`src/rtl/entrada_handshake.sv`:
```
// Device side of the processor IN path: synchronises and debounces the push-button,
// then hands one switch word per press to the I/O unit through a stall/valid handshake.
module entrada_handshake #(
  parameter int DATA_W       = 4,
  parameter int CNT_W        = 16,
  parameter int DEBOUNCE_MAX = 50000
) (
  input  logic              clk,
  input  logic              reset,
  input  logic              botao_in,
  input  logic [DATA_W-1:0] chaves_in,
  input  logic              req,
  output logic              stall,
  output logic              valid,
  output logic [31:0]       dados_out,
  output logic              espera
);

  typedef enum logic [1:0] {
    IDLE         = 2'd0,
    WAIT_PRESS   = 2'd1,
    DONE         = 2'd2,
    WAIT_RELEASE = 2'd3
  } state_t;

  localparam logic [CNT_W-1:0] CNT_LAST = CNT_W'(DEBOUNCE_MAX - 1);

  state_t            state_r;
  state_t            next_state_s;
  logic              botao_meta_r;
  logic              botao_sync_r;
  logic [DATA_W-1:0] chaves_meta_r;
  logic [DATA_W-1:0] chaves_sync_r;
  logic [CNT_W-1:0]  cnt_r;
  logic              debounced_r;
  logic              debounced_prev_r;
  logic              press_s;
  logic              capture_s;
  logic              stall_s;

  // two-flop synchronisers for the button and every switch bit
  always_ff @(posedge clk or posedge reset) begin
    if (reset) begin
      botao_meta_r  <= 1'b0;
      botao_sync_r  <= 1'b0;
      chaves_meta_r <= '0;
      chaves_sync_r <= '0;
    end else begin
      botao_meta_r  <= botao_in;
      botao_sync_r  <= botao_meta_r;
      chaves_meta_r <= chaves_in;
      chaves_sync_r <= chaves_meta_r;
    end
  end

  // debounce: the new level must persist DEBOUNCE_MAX consecutive cycles
  always_ff @(posedge clk or posedge reset) begin
    if (reset) begin
      cnt_r            <= '0;
      debounced_r      <= 1'b0;
      debounced_prev_r <= 1'b0;
    end else begin
      debounced_prev_r <= debounced_r;
      if (botao_sync_r == debounced_r) begin
        cnt_r <= '0;
      end else if (cnt_r == CNT_LAST) begin
        cnt_r       <= '0;
        debounced_r <= ~debounced_r;
      end else begin
        cnt_r <= cnt_r + CNT_W'(1);
      end
    end
  end

  assign press_s = debounced_r & ~debounced_prev_r;

  // state register
  always_ff @(posedge clk or posedge reset) begin
    if (reset) begin
      state_r <= IDLE;
    end else begin
      state_r <= next_state_s;
    end
  end

  // next-state and stall decode
  always_comb begin
    next_state_s = state_r;
    stall_s      = 1'b0;
    capture_s    = 1'b0;
    case (state_r)
      IDLE: begin
        stall_s = req;
        if (req) begin
          next_state_s = WAIT_PRESS;
        end else begin
          next_state_s = IDLE;
        end
      end
      WAIT_PRESS: begin
        stall_s = 1'b1;
        if (!req) begin
          next_state_s = IDLE;
        end else if (press_s) begin
          next_state_s = DONE;
          capture_s    = 1'b1;
        end else begin
          next_state_s = WAIT_PRESS;
        end
      end
      DONE: begin
        stall_s = 1'b0;
        if (debounced_r) begin
          next_state_s = WAIT_RELEASE;
        end else begin
          next_state_s = IDLE;
        end
      end
      WAIT_RELEASE: begin
        // a held button must be released before another IN can be served
        stall_s = req;
        if (!debounced_r) begin
          next_state_s = IDLE;
        end else begin
          next_state_s = WAIT_RELEASE;
        end
      end
      default: begin
        stall_s      = 1'b0;
        next_state_s = IDLE;
      end
    endcase
  end

  assign stall = stall_s & ~reset;

  // registered handshake outputs and captured word
  always_ff @(posedge clk or posedge reset) begin
    if (reset) begin
      valid     <= 1'b0;
      espera    <= 1'b0;
      dados_out <= 32'd0;
    end else begin
      valid  <= capture_s;
      espera <= (next_state_s == WAIT_PRESS);
      if (capture_s) begin
        dados_out <= {{(32-DATA_W){1'b0}}, chaves_sync_r};
      end else begin
        dados_out <= dados_out;
      end
    end
  end

endmodule

```
`config.mk`:
```
export PLATFORM = asap7
export DESIGN_NAME = entrada_handshake
export DESIGN_NICKNAME = d
export VERILOG_FILES = /design/src/rtl/entrada_handshake.sv
export SDC_FILE = /design/constraint.sdc
export NUM_CORES = 1
export LEC_CHECK = 0
export BUFFER_PORTS_ARGS = -buffer_cell BUFx2_ASAP7_75t_R
export CAP_MARGIN = 30
export CELL_PAD_IN_SITES_DETAIL_PLACEMENT = 1
export CELL_PAD_IN_SITES_GLOBAL_PLACEMENT = 1
export CORE_ASPECT_RATIO = 1.25
export CORE_MARGIN = 1
export CORE_UTILIZATION = 46
export CORNER = BC
export DETAILED_ROUTE_END_ITERATION = 7
export PLACE_DENSITY_LB_ADDON = 0.1
export REMOVE_ABC_BUFFERS = 1
export SLEW_MARGIN = 40
export SYNTH_ARGS = -nofsm -noshare
export SYNTH_HDL_FRONTEND = slang
export SYNTH_SLANG_ARGS = --single-unit
```
`constraint.sdc`:
```
# times in ps, capacitances in fF
create_clock -name clk -period 280 [get_ports clk]
set_input_delay 0 -clock clk [delete_from_list [all_inputs] [get_ports clk]]
set_output_delay 0 -clock clk [all_outputs]
set_load 0.5 [all_outputs]
```
# Yosys cells after proc, flatten, opt, wreduce, memory -nomap -nowiden
# Cells that the tools add are included.
totals:
  regBits: 36
  output_inout_bits: 35
classes:
  addsub: 1
  eq_ne: 6
  n_mux: 11
  bitwise_logic: 6
  n_reduce_logical: 4
ops:
  columns: ["cell", "n"]
  rows:
  - ["$mux 16", 2]
  - ["$add 16x1->16 const B", 1]
  - ["$eq 16x16->1 const B", 1]
  - ["$mux 2", 3]
  - ["$pmux 2 s3", 1]
  - ["$eq 2x1->1 const B", 2]
  - ["$eq 2x2->1 const B", 2]
  - ["$mux 1", 4]
  - ["$not 1->1", 4]
  - ["$reduce_or 2->1", 2]
  - ["$pmux 1 s3", 1]
  - ["$and 1x1->1", 2]
  - ["$logic_not 2->1", 1]
  - ["$reduce_and 2->1", 1]
  - ["$eq 1x1->1", 1]

# Longest topological paths before layout
# Gate-level depths: netlist of the first run.
depth:
  word_depth: 6
  depth_mapped: 5
  ltp_nobuf: 4

# Worst setup path after synthesis of the first run
# No wires, ideal clock.
synth_path:
  path_kind: "register to register"
  startpoint: "reg cnt_r[0]"
  endpoint: "reg cnt_r[11]"
  setup_time_ps: 14.6
  arrival_time_ps: 168.9
  setup_slack_ps: 96.5
  path_stages_with_launch: 6
  synth_period_minus_slack_ps: 183.5
  path_cell_list: "DFFASRHQNx1 OR5x1 BUFx6f OR3x1 XOR2x2 AND2x2"
synth_via:
  elab_chain_len: 3
  word_cells_on_any_way: 4
synth_lines:
  columns: ["item", "line", "source"]
  rows:
  - ["from (decl)", "34", "logic [CNT_W-1:0] cnt_r;"]
  - ["from (signal assigned)", "70", "cnt_r <= cnt_r + CNT_W'(1);"]
  - ["$add 16x1->16 or $eq 16x16->1 (tied branches)", "70, 66", null]
  - ["$mux 16 (*)", "66", "end else if (cnt_r == CNT_LAST) begin"]
  - ["$mux 16 (*)", "64", "if (botao_sync_r == debounced_r) begin"]
# Every way passes the cells marked *; elsewhere a longest branch is shown, timed or not.
# A chain may end at the register's enable or synchronous reset.

# Final worst setup path of the first run
# Same ends and word-level chain as after synthesis.

==> out/metrics.cfg, run 1 <==
[outcome]
status = complete, no violations

[global_route]
grt_usage_pct = 6.99
grt_pass1_wl_um = 713
grt_max_degree = 37
grt_overflow = 0
grt_pass1_vias = 1580

[clock_network]
cts_htree_levels = 2
cts_resized = 0
cts_sinks = 36
clockRootBuffer = BUFx2
holdBufCountCts = 25
numCtsBuffers = 5
clockBufferDepth = 2
clk_pin_slew_worst_paths_ps = 28
clock_latency_ps = 40
cts_tree = done
postCtsSetupBuffers = 0

[synth]
syn-cell-area_um2 = 24.2
synth_cell_types = 23
ys_seq_area_share_pct = 56.4
synth-async-reset-ratio_pct = 100
ys_seq_elements = 36
synthFlopType = DFFASRHQNx1
yosys_warnings = 1
synth.avg_cell_area_um2 = 0.152
postSynthCellCount = 159

[timing]
setup_viol = 0
finalClockSkew_ps = 3.34
finalCriticalPeriod_ps = 203
fmax_ghz = 4.93
slew_headroom_pct = 65.4
drv_slew = 0
finalSetupTns_ps = 0
rsz0062_at_grt = no
period_share_pct = 72.5
finalHoldViolations = 0
tightest_slew_ps = 111
hold_ws_ps = 4.61

[floorplanning]
core_area_um2 = 50.3
chipWidth_um = 8.49
initial_core_util_pct = 48.1
io_pins = 43
dieArea_um2 = 85.8
num_rows = 29
fp.dieH_um = 10.1

[route]
wl_per_cell_um = 1.50
drt-total-wl_um = 442
post-route-drc-count = 0
drt_iter0_markers = 17
first_pass_iters = 3
vias = 1513
via_per_inst = 5.13
ant_nets = 0

[hold_path]
min_delay_path_depth = 5
min-delay-start = chaves_in[2]
hold_path.class = input pin to flip-flop
holdPathEnd = chaves_meta_r[2]

[layout]
mostFrequentLayoutCell = BUFx2
final_cell_mix = BUFx2, DFFASRHQNx1, TIEHIx1, TIELOx1, INVx1
area_growth_pct = 23.0
drive_gt1_share_pct = 29.5
fin_nets = 244
diodes = 0

[power]
pwr-share-clk_pct = 38.8
p_sw_uw = 95.5
switching_share_pct = 34.9
vdd_drop_max_mv = 2.07
total_power_uw = 274
powerDensity_mw_per_mm2 = 9190
p_int_uw = 178
pwr-share-seq_pct = 50.2
leakagePower_uw = 0.0122
pwr-share-comb_pct = 11.1

[job]
cap_violations = 0

[place]
portBuffers = 14
gp_congestion = 0.541
hpwl_um = 298

[setup_path]
r2r-end = cnt_r[11]
critPathRequiredTime_ps = 308
worst-path-max-fanout = 8
critPathLaunchType = flip-flop
arrival_ps = 231
rrSetupSlack_ps = 77
reg2reg_depth = 4
critical_path_class = flip-flop to flip-flop
r2r_start = cnt_r[0]
endpoint_kind = flip-flop

-- per-layer routing --
metal,vias up,GRT usage [%],share of wire [%],wire [um]
M4,37,2.96,7.0,31
M2,832,11.7,31,137
M7,-,0,0,0
M3,72,15.6,55,245
M1,572,-,-,-
M6,0,0,0,0
M5,0,3.76,6.1,27
-- cells in the mapped netlist (2+ instances only) --
cell,number,area share [%]
NAND2x1,8,2.9
AOI21x1,7,3.4
BUFx2,29,8.7
OR3x1,6,2.2
OAI21x1,7,3.4
OR2x2,3,1.1
DFFASRHQNx1,36,56
AND2x2,9,3.3
XOR2x2,5,3.3
OA21x2,2,0.84
OR4x1,7,3.0
INVx1,18,3.3
AND3x1,10,3.6
AO21x1,3,1.1
-- metrics by stage --
step,utilization [%],cell area [um^2],std cells,setup slack [ps]
floorplan,-,24.6,190,92.9
global placement,54.2,27.3,262,86.8
detailed placement,54.2,27.3,262,83.6
CTS,59.1,29.8,295,78.1
global route,59.1,29.8,295,72.6
finish,59.1,29.8,295,77.0
-- registers in the layout, indices dropped and copies added (netlist names) --
| signal | cells |
|---|---|
| state_r | 2 |
| dados_out | 4 |
| valid | 1 |
| chaves_sync_r | 4 |
| cnt_r | 16 |
| chaves_meta_r | 4 |
| espera | 1 |
| botao_sync_r | 1 |
| debounced_r | 1 |
| debounced_prev_r | 1 |
| botao_meta_r | 1 |
-- worst max-delay path by stage --
stage,slack (ps),endpoint,cells after the start,startpoint
finish,77,cnt_r[11],4,cnt_r[0]
global route,73,cnt_r[11],4,cnt_r[0]
CTS,78,cnt_r[11],4,cnt_r[0]
detailed placement,84,cnt_r[11],4,cnt_r[0]
global placement,87,cnt_r[11],4,cnt_r[0]
floorplan,93,cnt_r[11],4,cnt_r[0]
-- area by class of cell --
class,instances,area [um^2]
repair buffers,39,2.84
flip-flops and latches,36,13.6
inverters,18,0.802
clock inverters,3,0.277
clock buffers,5,0.365
multi-input cells,72,7.33
tie cells,64,2.80
well taps,58,1.69
fillers,386,20.6
-- power groups by stage --
stage	clock network, uW	registers, uW	logic (uW)
floorplan	0	141	16.5
global placement	0	141	20.8
detailed placement	0	141	21.2
CTS	108	137	28.7
global route	115	137	32.4
finish	106	137	30.3
-- worst max-delay path, stage by stage (launching register included) --
cell,delay (ps)
DFFASRHQNx1,61
OR5x1,52
OR3x1,34
XOR2x2,27
AND2x2,14
-- cell families after synthesis --
family,after synthesis,synth area share [%]
AO/OA/AOI/OAI,20,9.16
buffers and inverters,49,13.0
AND/OR/NAND/NOR,47,17.8
other,2,0.361
XOR/XNOR,5,3.31
flip-flops,36,56.4
Power figures use the tool's default switching activity.
==> run 2, diff against run 1 <==
- CORE_UTILIZATION: 46 -> 39
- clock period: 280 -> 180 ps (I/O delays scaled with it)
==> run 2 against run 1 <==
  * Power is 59% higher
  * Die area up 14%
  * Cell count increased by 8.8%
  * Fmax grew 14%
==> out/metrics.cfg, run 2 (synthesized netlist as in run 1, its figures left out) <==
[power]
powerDensity_mw_per_mm2 = 13700  ; +49%
leakagePower_uw = 0.0152  ; +25%
vdd_drop_max_mv = 3.21  ; +55%

[timing]
finalHoldViolations = 0  ; unchanged
slew_headroom_pct = 74.6  ; +9.1 points
finalCriticalPeriod_ps = 178  ; -25.0 ps
tightest_slew_ps = 81.4  ; -29.2 ps
hold_ws_ps = 6.05  ; +1.44 ps
finalClockSkew_ps = 3.58  ; +0.240 ps
finalSetupTns_ps = 0  ; unchanged
setup_viol = 0  ; unchanged
fmax_ghz = 5.62  ; +14%
period_share_pct = 98.9  ; +26 points
drv_slew = 0  ; unchanged

[setup_path]
critical_path_class = flip-flop to flip-flop
endpoint_kind = flip-flop
worst-path-max-fanout = 5  ; -3
startpoint = cnt_r[0]
critPathLaunchType = flip-flop
r2r_start = cnt_r[0]
critPathRequiredTime_ps = 206  ; -102 ps
arrival_ps = 204  ; -27 ps

[layout]
top_register = cnt_r
drive_gt1_share_pct = 34.6  ; +5.1 points
area_growth_pct = 31.4
mostFrequentLayoutCell = BUFx2
largest_reg_flops = 16  ; unchanged
fin_nets = 264  ; +8.2%
diodes = 0  ; unchanged
fill_cells = 431  ; +12%
final_cells = 321  ; +8.8%
final_cell_mix = BUFx2, DFFASRHQNx1, TIEHIx1, TIELOx1, BUFx3

[global_route]
grt_max_degree = 37  ; unchanged
grt_overflow = 0  ; unchanged
grt_usage_pct = 5.97  ; -1.0 points
grt_pass1_wl_um = 719  ; +0.84%
grt_pass1_vias = 1643  ; +4.0%

[floorplanning]
fp.dieH_um = 10.8  ; +6.9%
core_area_um2 = 60.7  ; +21%
initial_core_util_pct = 39.9  ; -8.2 points
chipWidth_um = 9.05  ; +6.6%
num_rows = 32  ; +10%
io_pins = 43  ; unchanged
dieArea_um2 = 97.8  ; +14%

[route]
drt-total-wl_um = 422  ; -4.5%
via_per_inst = 4.93  ; -3.8%
vias = 1584  ; +4.7%
wl_per_cell_um = 1.31  ; -12%
first_pass_iters = 2  ; -1
post-route-drc-count = 0  ; unchanged
drt_iter0_markers = 33  ; +16
ant_nets = 0  ; unchanged

[clock_network]
cts_htree_levels = 2  ; unchanged
clock_latency_ps = 38  ; -2 ps
cts_sinks = 36  ; unchanged
clk_pin_slew_worst_paths_ps = 23  ; -5 ps
cts_tree = done
clockRootBuffer = BUFx2
clockBufferDepth = 2  ; unchanged
numCtsBuffers = 5  ; unchanged

[place]
portBuffers = 14  ; unchanged
gp_congestion = 0.528  ; -2.4%
placedCellCount = 285  ; +8.8%
hpwl_um = 317  ; +6.1%

[outcome]
status = complete, no violations

[job]
cap_violations = 0  ; unchanged

[hold_path]
min-delay-start = botao_in
hold_path.class = input pin to flip-flop

-- run 2: layout make-up --
type                            count  area, um^2  share of cell area (%)
Clock buffer                        7       0.612                    1.92
Clock inverter                      1      0.0875                   0.275
Inverter                           18       0.787                    2.47
Multi-Input combinational cell     72        7.42                    23.3
Sequential cell                    36        13.6                    42.9
Tap cell                           64        1.87                    5.87
Tie cell                           64        2.80                    8.80
Timing Repair Buffer               59        4.59                    14.4
-- run 2: metrics by stage --
stage	instance area, um^2	total power, uW	setup slack [ps]	utilization [%]
6_report	31.8	436	1.98	52.5
4_1_cts	31.4	439	1.13	51.8
2_1_floorplan	24.6	245	-7.07	-
3_3_place_gp	28.9	256	6.43	47.7
5_1_grt	31.8	454	-0.164	52.5
3_5_place_dp	28.9	257	5.34	47.7
-- run 2: per-layer routing --
metal  up-vias  routed length (um)  track usage (%)
M7           -                   0                0
M1         612                   -                -
M3          62                 216             12.4
M5           0                  24             3.33
M4          25                  34             2.82
M2         885                 146             10.8
M6           0                   0                0
-- run 2: repair_timing --
action	in CTS	in global routing
gates resized for setup	0	1
setup buffers	0	3
endpoints found under the setup margin	0	5
hold buffers	24	1
endpoints found under the hold margin	43	16
-- run 2: final timing paths --
kind / to / cells past startpoint / slack, ps
worst max-delay path: cnt_r[9] / 4 / 2
worst min-delay path: botao_meta_r / 5 / 6
worst max register to register: cnt_r[9] / 4 / 2
worst min register to register: chaves_sync_r[3] / 1 / 29
max in group asynchronous: cnt_r[5] / 5 / 144
min in group asynchronous: espera / 5 / 11
-- run 2: power by group --
part,internal (uW),total [uW],switching (uW),leakage (uW)
Sequential,207,211,4.06,0.00396
Combinational,23.5,52.9,29.4,0.0107
Clock,72.9,172,98.8,0.000478
Total,304,436,132,0.0152
-- run 2: critical path, stage by stage, from the launching register on --
cell and delay, ps:
DFFASRHQNx1 49, OR5x1 43, OR3x1 31, XOR2x2 27, AND2x2 14
==> run 3, diff against run 2 <==
--- a/config.mk
+++ b/config.mk
@@ -9,7 +9,7 @@
 export CAP_MARGIN = 30
-export CELL_PAD_IN_SITES_DETAIL_PLACEMENT = 1
-export CELL_PAD_IN_SITES_GLOBAL_PLACEMENT = 1
+export CELL_PAD_IN_SITES_DETAIL_PLACEMENT = 0
+export CELL_PAD_IN_SITES_GLOBAL_PLACEMENT = 2
 export CORE_ASPECT_RATIO = 1.25
 export CORE_MARGIN = 1
-export CORE_UTILIZATION = 39
+export CORE_UTILIZATION = 32
 export CORNER = BC
--- a/constraint.sdc
+++ b/constraint.sdc
@@ -4,2 +4,2 @@
 set_output_delay 0 -clock clk [all_outputs]
-set_load 0.5 [all_outputs]
+set_load 1 [all_outputs]
==> run 3 against run 2 <==
  * The run now ends with negative hold slack unresolved
  * Core utilization shrank 8.4 points
  * Design area rose by 1.1%
  * Fmax rose by 1.6%
  * Critical endpoint is now cnt_r[5]
==> out/metrics.cfg, run 3 (synthesized netlist as in run 1, its figures left out) <==
[route]
drt_iter0_markers = 28  ; -15%
vias = 1576  ; -0.51%
first_pass_iters = 3  ; +1
post-route-drc-count = 0  ; unchanged
wl_per_cell_um = 1.23  ; -6.1%
ant_nets = 0  ; unchanged
drt-total-wl_um = 405  ; -4.0%
via_per_inst = 4.80  ; -2.6%

[global_route]
grt_overflow = 0  ; unchanged
grt_pass1_wl_um = 681  ; -5.3%
grt_pass1_vias = 1600  ; -2.6%
grt_max_degree = 37  ; unchanged
grt_usage_pct = 4.64  ; -1.3 points

[floorplanning]
fp.dieH_um = 11.7  ; +8.5%
chipWidth_um = 9.78  ; +8.1%
initial_core_util_pct = 33.2  ; -6.7 points
num_rows = 35  ; +9.4%
io_pins = 43  ; unchanged
core_area_um2 = 73.0  ; +20%
dieArea_um2 = 115  ; +17%

[clock_network]
cts_htree_levels = 2  ; unchanged
cts_sinks = 36  ; unchanged
cts_tree = done
clock_latency_ps = 39  ; about the same
clockRootBuffer = BUFx2
clk_pin_slew_worst_paths_ps = 26  ; +3 ps
numCtsBuffers = 5  ; unchanged
clockBufferDepth = 2  ; unchanged

[timing]
fin_ws_ps = 4.76  ; +2.78 ps
drv_slew = 0  ; unchanged
fmax_ghz = 5.71  ; +1.6%
setup_viol = 0  ; unchanged
slew_headroom_pct = 75.3  ; +0.75 points
rsz0062_at_grt = yes
tightest_slew_ps = 79.0  ; -2.41 ps
finalClockSkew_ps = 3.37  ; -0.204 ps
finalCriticalPeriod_ps = 175  ; -2.78 ps
hold_ws_ps = -2.60  ; -8.65 ps
period_share_pct = 97.4  ; -1.5 points
finalHoldViolations = 15  ; +15

[power]
vdd_drop_max_mv = 3.99  ; +24%
leakagePower_uw = 0.0154  ; +1.7%
powerDensity_mw_per_mm2 = 14100  ; +3.1%

[place]
portBuffers = 14  ; unchanged
gp_congestion = 0.525  ; -0.53%
place_ws_ps = 6.51  ; +1.17 ps
hpwl_um = 311  ; -1.8%

[setup_path]
cp_top_family = simple AND/OR/NAND/NOR gates
worst_path_max_delay_cell = DFFASRHQNx1
cp_common_cell = BUFx3
worst-path-buf-inv = 2  ; +2
endpoint_kind = flip-flop
worst-path-max-fanout = 5  ; unchanged
critPathLaunchType = flip-flop
path_cells = OR5x1, BUFx3, BUFx3, XOR2x2, AND2x2
arrival_ps = 201  ; -2 ps
critical_path_class = flip-flop to flip-flop
critPathRequiredTime_ps = 206  ; about the same
max_stage_delay_ps = 49  ; about the same

[layout]
largest_reg_flops = 16  ; unchanged
diodes = 0  ; unchanged
fin_nets = 265  ; +0.38%
top_register = cnt_r
mostFrequentLayoutCell = BUFx2
area_growth_pct = 32.8
drive_gt1_share_pct = 34.9  ; +0.25 points
final_cell_mix = BUFx2, DFFASRHQNx1, TIEHIx1, TIELOx1, BUFx3

[job]
cap_violations = 0  ; unchanged

[outcome]
status = finished, violations left
violations = negative hold slack

[hold_path]
hold_path.class = input pin to async pin

## run 3: cell count changes in the layout (fill, tap and decap cells not counted)
cell,delta
BUFx3,+2
BUFx8,-1
INVx3,+1
BUFx2,-2
BUFx12,+1
## run 3: where the power goes
group	internal [uW]	total (uW)	switching, uW	leakage (uW)
Combinational	23.7	55.2	31.5	0.0109
Sequential	207	211	3.92	0.00396
Clock	81.8	188	106	0.000560
## run 3: timing repair
| item | CTS | global route |
|---|---|---|
| hold buffers | 24 | 0 |
| resized for setup | 0 | 1 |
| setup buffers | 0 | 4 |
| endpoints found under the hold margin | 43 | 0 |
| endpoints found under the setup margin | 0 | 5 |
## run 3: path summary, 6_finish.rpt
check	startpoint	endpoint	slack (ps)	cells after the start
worst max register to register	cnt_r[0]	cnt_r[5]	5	5
worst min register to register	chaves_meta_r[0]	chaves_sync_r[0]	31	1
max in group asynchronous	reset	cnt_r[4]	159	4
min in group clk	chaves_in[0]	chaves_meta_r[0]	5	5
worst min-delay path	reset	cnt_r[8]	-3	4
worst max-delay path	cnt_r[0]	cnt_r[5]	5	5
## run 3: final cells by class
cell class                 instances  area [um^2]
clock buffer                       6        0.598
clock inverter                     2        0.160
fill                             409         40.8
inverter                          18        0.787
multi-input combinational         72         7.42
sequential                        36         13.6
tap                               70         2.04
tie                               64         2.80
timing repair buffer              60         4.69
## run 3: worst reg2reg max path, stage by stage, from the launching register on
cell	delay, ps
DFFASRHQNx1	49
OR5x1	42
BUFx3	21
BUFx3	13
XOR2x2	22
AND2x2	14
## run 3: metrics by stage
stage | power, uW | cells | utilization, % | area (um^2) | setup TNS (ps)
final | 454 | 328 | 44.1 | 32.1 | 0
after detailed placement | 259 | 292 | 40.0 | 29.2 | 0
after global routing | 472 | 328 | 44.1 | 32.1 | -4.34
after floorplan | 248 | 190 | - | 24.6 | -21.0
after global placement | 259 | 292 | 40.0 | 29.2 | 0
after CTS | 458 | 324 | 43.5 | 31.7 | 0
## run 3: routing by layer
layer	global-route usage (%)	wire, um
M7	0	0
M6	0	0
M5	2.28	26
M4	1.79	25
M3	10.6	228
M2	7.82	126
